--- config.mk ---
export PLATFORM = asap7
export DESIGN_NAME = uart_frame_rx
export DESIGN_NICKNAME = d
export VERILOG_FILES = /design/src/rtl/uart_pkg.sv /design/src/rtl/uart_frame_buf.sv /design/src/rtl/uart_frame_rx.sv
export SDC_FILE = /design/constraint.sdc
export NUM_CORES = 1
export LEC_CHECK = 0
export BUFFER_PORTS_ARGS = -buffer_cell BUFx4_ASAP7_75t_R
export CAP_MARGIN = 20
export CORE_MARGIN = 2
export CORE_UTILIZATION = 55
export CORNER = BC
export CTS_CLUSTER_DIAMETER = 40
export CTS_CLUSTER_SIZE = 28
export DETAILED_ROUTE_END_ITERATION = 8
export MAX_ROUTING_LAYER = M5
export PLACE_DENSITY_LB_ADDON = 0.25
export SLEW_MARGIN = 0
export SYNTH_ARGS = -nofsm -noshare
export SYNTH_HDL_FRONTEND = slang
export SYNTH_HIERARCHICAL = 1
export SYNTH_MINIMUM_KEEP_SIZE = 0
export SYNTH_SLANG_ARGS = --single-unit
--- constraint.sdc ---
# times in ps, capacitances in fF
create_clock -name clock -period 330 [get_ports clock]
set_clock_uncertainty 5 [all_clocks]
set_input_delay 66 -clock clock [delete_from_list [all_inputs] [get_ports clock]]
set_output_delay 66 -clock clock [all_outputs]
set_load 2 [all_outputs]
--- src/rtl/uart_pkg.sv ---
// Shared definitions for the UART frame receiver: FSM encoding, error codes
// and the default start-of-frame marker.
package uart_pkg;

    typedef enum logic [2:0] {
        ST_IDLE,
        ST_LEN,
        ST_PAYLOAD,
        ST_CSUM,
        ST_DRAIN
    } state_t;

    localparam logic [1:0] ERR_NONE    = 2'b00;
    localparam logic [1:0] ERR_LEN     = 2'b01;
    localparam logic [1:0] ERR_CSUM    = 2'b10;
    localparam logic [1:0] ERR_TIMEOUT = 2'b11;

    localparam logic [7:0] SYNC_BYTE_DEFAULT = 8'hA5;

    // A frame is good when the running sum plus the checksum byte wraps to zero.
    function automatic logic csum_ok(input logic [7:0] sum, input logic [7:0] csum);
        return (sum + csum) == 8'h00;
    endfunction

endpackage

--- src/rtl/uart_frame_buf.sv ---
// Payload store: DEPTH x 8 register array, one write port, one
// asynchronous read port addressed by the drain index.
module uart_frame_buf
    import uart_pkg::*;
#(
    parameter int DEPTH = 16,
    parameter int AW    = 4
) (
    input  logic          clock,
    input  logic          wr_en,
    input  logic [AW-1:0] wr_addr,
    input  logic [7:0]    wr_data,
    input  logic [AW-1:0] rd_addr,
    output logic [7:0]    rd_data
);

    logic [7:0] mem [DEPTH];

    always_ff @(posedge clock) begin
        if (wr_en) mem[wr_addr] <= wr_data;
    end

    assign rd_data = mem[rd_addr];

endmodule

--- src/rtl/uart_frame_rx.sv ---
// Frame parser behind a byte UART receiver: SYNC, LEN, payload, CSUM.
// Checked payload is buffered and then drained over a valid/ready handshake.
//
// state      | meaning
// -----------+-------------------------------------------------------------
// ST_IDLE    | hunting for SYNC_BYTE, other bytes dropped silently
// ST_LEN     | waiting for the length byte
// ST_PAYLOAD | storing LEN payload bytes and accumulating the sum
// ST_CSUM    | waiting for the checksum byte
// ST_DRAIN   | presenting buffered bytes to the consumer, new bytes overrun
module uart_frame_rx
    import uart_pkg::*;
#(
    parameter int         CLKS_PER_BIT = 868,
    parameter int         MAX_LEN      = 16,
    parameter logic [7:0] SYNC_BYTE    = SYNC_BYTE_DEFAULT,
    parameter int         TIMEOUT_CLKS = 10 * CLKS_PER_BIT * 10
) (
    input  logic       clock,
    input  logic       i_reset_n,
    input  logic       i_data_avail,
    input  logic [7:0] i_data_byte,
    output logic       o_data_valid,
    output logic [7:0] o_data_byte,
    output logic       o_data_last,
    input  logic       i_data_ready,
    output logic       o_frame_err,
    output logic [1:0] o_err_code,
    output logic       o_overrun
);

    localparam int             AW       = (MAX_LEN > 1) ? $clog2(MAX_LEN) : 1;
    localparam int             CW       = (TIMEOUT_CLKS > 1) ? $clog2(TIMEOUT_CLKS) : 1;
    localparam logic [CW-1:0]  CNT_LAST = CW'(TIMEOUT_CLKS - 1);
    localparam logic [7:0]     LEN_MAX  = 8'(MAX_LEN);

    state_t        state, state_nxt;
    logic [7:0]    len, len_nxt;
    logic [7:0]    sum, sum_nxt;
    logic [7:0]    idx, idx_nxt;
    logic [CW-1:0] cnt, cnt_nxt;
    logic [1:0]    err_code_nxt;
    logic          err_set;
    logic          ovr_set;
    logic          buf_we;
    logic [7:0]    buf_rd;

    uart_frame_buf #(.DEPTH(MAX_LEN), .AW(AW)) u_buf (
        .clock   (clock),
        .wr_en   (buf_we),
        .wr_addr (idx[AW-1:0]),
        .wr_data (i_data_byte),
        .rd_addr (idx[AW-1:0]),
        .rd_data (buf_rd)
    );

    assign o_data_valid = (state == ST_DRAIN);
    assign o_data_last  = o_data_valid && (idx == len - 8'd1);
    assign o_data_byte  = o_data_valid ? buf_rd : 8'h00;

    always_ff @(posedge clock or negedge i_reset_n) begin
        if (!i_reset_n) begin
            state       <= ST_IDLE;
            len         <= 8'h00;
            sum         <= 8'h00;
            idx         <= 8'h00;
            cnt         <= '0;
            o_frame_err <= 1'b0;
            o_err_code  <= ERR_NONE;
            o_overrun   <= 1'b0;
        end else begin
            state       <= state_nxt;
            len         <= len_nxt;
            sum         <= sum_nxt;
            idx         <= idx_nxt;
            cnt         <= cnt_nxt;
            o_frame_err <= err_set;
            o_err_code  <= err_code_nxt;
            o_overrun   <= ovr_set;
        end
    end

    always_comb begin
        state_nxt    = state;
        len_nxt      = len;
        sum_nxt      = sum;
        idx_nxt      = idx;
        cnt_nxt      = '0;
        err_set      = 1'b0;
        err_code_nxt = o_err_code;
        ovr_set      = 1'b0;
        buf_we       = 1'b0;

        // Inter-byte timeout only runs mid-frame; any strobe takes priority.
        if ((state == ST_LEN || state == ST_PAYLOAD || state == ST_CSUM) && !i_data_avail) begin
            if (cnt == CNT_LAST) begin
                err_set      = 1'b1;
                err_code_nxt = ERR_TIMEOUT;
                state_nxt    = ST_IDLE;
            end else begin
                cnt_nxt = cnt + 1'b1;
            end
        end

        case (state)
            ST_IDLE: begin
                if (i_data_avail && i_data_byte == SYNC_BYTE) state_nxt = ST_LEN;
            end
            ST_LEN: begin
                if (i_data_avail) begin
                    if (i_data_byte == 8'h00 || i_data_byte > LEN_MAX) begin
                        err_set      = 1'b1;
                        err_code_nxt = ERR_LEN;
                        state_nxt    = ST_IDLE;
                    end else begin
                        len_nxt   = i_data_byte;
                        sum_nxt   = i_data_byte;
                        idx_nxt   = 8'h00;
                        state_nxt = ST_PAYLOAD;
                    end
                end
            end
            ST_PAYLOAD: begin
                if (i_data_avail) begin
                    buf_we  = 1'b1;
                    sum_nxt = sum + i_data_byte;
                    if (idx == len - 8'd1) begin
                        idx_nxt   = 8'h00;
                        state_nxt = ST_CSUM;
                    end else begin
                        idx_nxt = idx + 8'd1;
                    end
                end
            end
            ST_CSUM: begin
                if (i_data_avail) begin
                    if (csum_ok(sum, i_data_byte)) begin
                        idx_nxt   = 8'h00;
                        state_nxt = ST_DRAIN;
                    end else begin
                        err_set      = 1'b1;
                        err_code_nxt = ERR_CSUM;
                        state_nxt    = ST_IDLE;
                    end
                end
            end
            ST_DRAIN: begin
                ovr_set = i_data_avail;
                if (i_data_ready) begin
                    if (o_data_last) begin
                        idx_nxt   = 8'h00;
                        state_nxt = ST_IDLE;
                    end else begin
                        idx_nxt = idx + 8'd1;
                    end
                end
            end
            default: state_nxt = ST_IDLE;
        endcase
    end

endmodule

==> flow_summary.yaml, run 1 <==
sta:
  final.min_clock_period_ps: 341
  rsz0062_at_grt: "yes"
  finalSetupViolations: 9
  min_period_over_period: 1.03
  finalSetupTns_ps: -75.0
  slew_viol_final: 0
  slew-limit-headroom: 0.625
  worstMarginPinSlew_ps: 120
  finalWorstSetupSlack_ps: -11.4
  fmaxAchievable_mhz: 2930
  finalHoldViolations: 0
place:
  dp_cells: 1208
  gp_congestion: 0.620
  place_area_um2: 143
  io_buffers: 25
  pre_cts_slack_ps: 4.34
  dp_hpwl_um: 1700
synth:
  syn_avg_cell_area_um2: 0.131
  async_reset_ff_frac: 0.273
  synth_cell_types: 48
  synth-seq-area-share: 0.397
  synthTopCellsByArea: "DFFHQNx1 27%, DFFASRHQNx1 13%, NAND2x1 12%"
  yosys.area.top_type: "DFFHQNx1"
  ys_seq_elements: 176
  syn_inst: 1067
  synth_ff_type: "DFFHQNx1"
  yosys.area.top_type_share: 0.267
  syn_area_um2: 140
  yosysWarnings: 33
grt:
  grt_util_all_layers: 0.105
  grt_pass1_vias: 8299
  grt_pass1_wl_um: 4270
  grt-ovfl-total: 0
  grt_max_degree: 49
clocking:
  cts_htree_levels: 4
  cts.sinks: 176
  clockBufferDepth: 2
  cts-root-buf: "BUFx4"
  clk_latency_ps: 63
  cts_hold_buffers: 0
  cts_buffers: 17
  cts_tree: "built"
  path_clk_slew_ps: 14
floorplanning:
  initial_core_util: 0.563
  coreArea_um2: 249
  die_x_um: 20.0
  die-area_um2: 398
  io_pins: 26
  dieHeight_um: 20.0
  rows: 58
worst_setup_path:
  cp.required_ps: 259
  critPathCaptureType: "output port"
  crit_fanout: 8
  ff2ff_setup_slack_ps: 23
  crit_arrival_ps: 270
  worstSetupStartpointType: "register"
  criticalPathCategory: "register to output port"
  r2r_cells: 11
drt:
  drc: 0
  first_pass_iters: 4
  wl_um: 2700
  via_per_inst: 7.50
  drtIter0Drc: 290
  wl_per_cell_um: 2.13
  num_vias: 9485
  ant_nets: 0
outcome:
  status: "finished with violations"
  violations: "setup timing"
layout:
  final_common_cell: "NAND2x1"
  layout_common_cells: "194 x NAND2x1, 128 x DFFHQNx1, 110 x INVx1, 110 x OA21x2, 72 x OA211x2"
  layout-drive-gt1-share: 0.351
  antenna_cells: 0
  final_cells: 1264
  area_delta_synth_final_pct: 10.1
  nets: 1148
  final_cell_area_um2: 154
pwr:
  swShare: 0.295
  p_leak_nw: 110
  p_sw_w: 0.000506
  pwr-share-seq: 0.437
  p_per_area_nw_per_um2: 11200
  internal_power_w: 0.00121
  pwr-share-clk: 0.406
  ir_drop_v: 0.00667
  pwr-share-comb: 0.157
worst_hold_path:
  hp-class: "primary input to asynchronous set/reset pin"
flow_run:
  maxCapViolCount: 0
[flip-flops by register name (all words and copies together), names as in the netlist, 2 cells and up]
name	flops
u_buf/mem	128
state	3
sum	8
idx	8
o_err_code	2
len	8
cnt	17
[area by class of cell]
cell class,count,area (um2)
sequential,176,55.5
fill,1278,94.6
tie,48,2.10
timing repair inverter,4,0.525
clock inverter,12,2.62
multi-input combinational,694,71.0
timing repair buffer,78,9.93
inverter,116,5.25
tap,116,3.38
clock buffer,20,3.69
[repair_timing]
action | CTS | global route
endpoints found under the setup margin | 9 | 9
cloned | 13 | 0
gates resized for setup | 78 | 3
pin swaps | 22 | 16
setup buffers | 10 | 1
[final timing paths]
kind,to,from
max,o_data_byte[7],idx[1]
min,sum[3],i_reset_n
max reg2reg,idx[1],sum[0]
min reg2reg,sum[7],sum[7]
max in group asynchronous,len[4],i_reset_n
min in group clock,o_overrun,i_data_avail
[cells in the mapped netlist (3+ instances only)]
cell / instances
XNOR2x2: 18
BUFx12f: 4
OR3x1: 23
OR5x1: 7
XOR2x2: 4
BUFx6f: 24
INVx2: 3
AND3x1: 33
OR2x2: 11
INVx1: 113
NOR2x1: 50
BUFx2: 35
DFFHQNx1: 128
AND4x1: 4
AO22x1: 5
AO221x1: 5
BUFx3: 15
DFFASRHQNx1: 48
OAI22x1: 13
AND2x2: 30
NAND2x1: 196
OA211x2: 72
OA21x2: 110
OR4x1: 12
AO21x1: 41
OA33x2: 16
OAI21x1: 7
AO21x2: 8
AND5x1: 5
[cells by family (layout without fill, tap and decap cells)]
family	after synthesis	in the layout	share of synthesized area
AND/OR/NAND/NOR	381	381	0.246
other	1	48	0.000313
adder cells (fa/ha/maj)	3	3	0.00333
buffers and inverters	196	230	0.0983
XOR/XNOR	22	22	0.0252
flip-flops	176	176	0.397
AO/OA/AOI/OAI	288	288	0.231
[power by group through the flow]
stage               Clock, W  Sequential, W  Combinational [W]
finish              0.000698       0.000750           0.000270
global route        0.000727       0.000750           0.000279
CTS                 0.000703       0.000751           0.000265
detailed placement         0       0.000775           0.000226
global placement           0       0.000775           0.000226
floorplan                  0       0.000774           0.000194
[critical path: stages, from the launching register on]
cell and delay, ps:
DFFASRHQNx1 43, BUFx6f 21, INVx8 13, BUFx12f 17, NAND2x1 6, OA211x2 25
OA33x2 30, AND2x2 16, AND2x2 15, BUFx6f 13
[per-layer routing]
metal  global-route usage  wire length, um
M7                      -                0
M4                 0.0198              255
M6                      -                0
M5                 0.0113               23
M2                  0.201             1110
M3                  0.159             1310
[stage by stage]
| stage | util | power, W | hold slack, ps |
|---|---|---|---|
| floorplan | - | 0.000967 | 34.7 |
| global placement | 0.574 | 0.00100 | 35.5 |
| detailed placement | 0.574 | 0.00100 | 36.0 |
| CTS | 0.618 | 0.00172 | 10.0 |
| global route | 0.620 | 0.00176 | 8.69 |
| finish | 0.620 | 0.00172 | 5.75 |
(Power assumes the default switching activity.)
==> inputs of run 2 (changes only) <==
- CORE_MARGIN: 2 -> 1
- HOLD_SLACK_MARGIN: not set -> 6.0
- clock period: 330 -> 280 ps (I/O delays scaled with it)
==> run 2 against run 1 <==
  * Die area fell by 19%
  * Highest routed layer unchanged
  * Clock power rose by 29%
  * Global-route usage rose by 2.7 points
  * Critical path type unchanged
  * Non-clock buffer count rose by 52
  * The run still ends with setup timing unresolved
==> flow_summary.yaml, run 2 (synthesized netlist as in run 1, its figures left out) <==
outcome:
  status: "finished with violations"
  violations: "setup timing"
pwr:
  p_leak_nw: 116
  ir_drop_v: 0.00907
  pwr-share-seq: 0.418
  pwr-share-comb: 0.156
  internal_power_w: 0.00151
  swShare: 0.283
  p_sw_w: 0.000596
  p_per_area_nw_per_um2: 13200
  pwr-share-clk: 0.426
sta:
  slew-limit-headroom: 0.665
  finalHoldViolations: 0
  whs_ps: 5.57
  worstMarginPinSlew_ps: 107
  finalSetupTns_ps: -463
  slew_viol_final: 0
  rsz0062_at_grt: "yes"
  fmaxAchievable_mhz: 3010
  final.min_clock_period_ps: 332
  finalWorstSetupSlack_ps: -51.7
  min_period_over_period: 1.18
  finalSetupViolations: 18
place:
  pre_cts_slack_ps: -27.0
  gp_congestion: 0.619
  dp_hpwl_um: 1740
  dp_cells: 1256
  io_buffers: 25
clocking:
  clockBufferDepth: 2
  cts_buffers: 17
  cts_tree: "built"
  cts.sinks: 176
  cts_htree_levels: 4
  clk_latency_ps: 65
  path_clk_slew_ps: 16
  cts-root-buf: "BUFx4"
drt:
  wl_m4_um: 259
  wl_um: 2760
  via_per_inst: 7.42
  num_vias: 9753
  first_pass_iters: 6
  wl_per_cell_um: 2.10
  ant_nets: 0
  drtIter0Drc: 213
  wl_m3_um: 1360
  drc: 0
  m2_length_um: 1110
worst_setup_path:
  critPathCaptureType: "output port"
  criticalPathCategory: "register to output port"
  cp.required_ps: 219
  worst-path-buf-inv: 4
  crit_fanout: 32
  startpoint: "idx[0]"
  critPathMaxStageDelay_ps: 46
  worstSetupStartpointType: "register"
  crit_path_top_delay_cell: "DFFASRHQNx1"
  crit_arrival_ps: 271
  worstPathCellList: "INVx2, INVx1, BUFx6f, OA211x2, OA33x2, AND2x4, AND2x4, BUFx6f"
  cp_top_family: "compound AO/OA/AOI/OAI gates"
  reg2reg_from: "sum[0]"
layout:
  layout-drive-gt1-share: 0.381
  top_regs: "u_buf/mem (128), cnt (17)"
  antenna_cells: 0
  final_common_cell: "NAND2x1"
  fillCellCount: 1262
  area_delta_synth_final_pct: 14.1
  top_register: "u_buf/mem"
  largest_reg_flops: 128
  layout_common_cells: "194 x NAND2x1, 128 x DFFHQNx1, 110 x INVx1, 110 x OA21x2, 77 x BUFx3"
  nets: 1198
  finish.utilization: 0.642
  multi_input_area_um2: 71.9
  register_area_um2: 55.5
  final_cells: 1314
floorplanning:
  die_x_um: 18.0
  coreArea_um2: 249
  rows: 58
  dieHeight_um: 18.0
  io_pins: 26
  die-area_um2: 322
  initial_core_util: 0.563
flow_run:
  maxCapViolCount: 0
grt:
  grt-ovfl-total: 0
  grt_max_degree: 49
  grt_util_all_layers: 0.131
  grt_pass1_wl_um: 4240
  grt_pass1_vias: 8647
worst_hold_path:
  hp-class: "primary input to asynchronous set/reset pin"
-- run 2: repair_timing --
item                                    CTS  global route
endpoints found under the setup margin   19            18
setup buffers                            10             2
endpoints found under the hold margin    22             1
cloned                                    1            11
pin swaps                                19            32
hold buffers                              1             1
gates resized for setup                  15            56
-- run 2: path summary, 6_finish.rpt --
kind	depth (start not counted)	slack, ps	end
min in group clock	3	15	sum[2]
min reg2reg	1	37	sum[7]
max reg2reg	12	-5	idx[6]
max	8	-52	o_data_byte[4]
max in group asynchronous	2	226	cnt[11]
min	2	6	sum[2]
-- run 2: layout make-up --
cell class	instances	share of cell area
clock buffer	21	0.0278
clock inverter	11	0.0153
inverter	116	0.0329
multi-input combinational	694	0.450
sequential	176	0.348
tap	116	0.0212
tie	48	0.0132
timing repair buffer	130	0.0904
timing repair inverter	2	0.00128
-- run 2: metrics by stage --
step                total power (W)  cell area (um2)
global route                0.00215              160
CTS                         0.00208              156
detailed placement          0.00119              147
global placement            0.00119              147
floorplan                   0.00114              142
finish                      0.00211              160
-- run 2: power by group through the flow --
stage               Clock, W  Combinational (W)  Sequential [W]
finish              0.000899           0.000329        0.000882
global route        0.000931           0.000340        0.000881
CTS                 0.000904           0.000293        0.000883
detailed placement         0           0.000282        0.000912
global placement           0           0.000282        0.000912
floorplan                  0           0.000229        0.000912
-- run 2: routing by layer --
layer  global-route usage  share of wire
M7                      -              0
M6                      -              0
M5                 0.0137         0.0098
M4                 0.0226          0.094
M3                  0.202           0.49
M2                  0.252           0.40
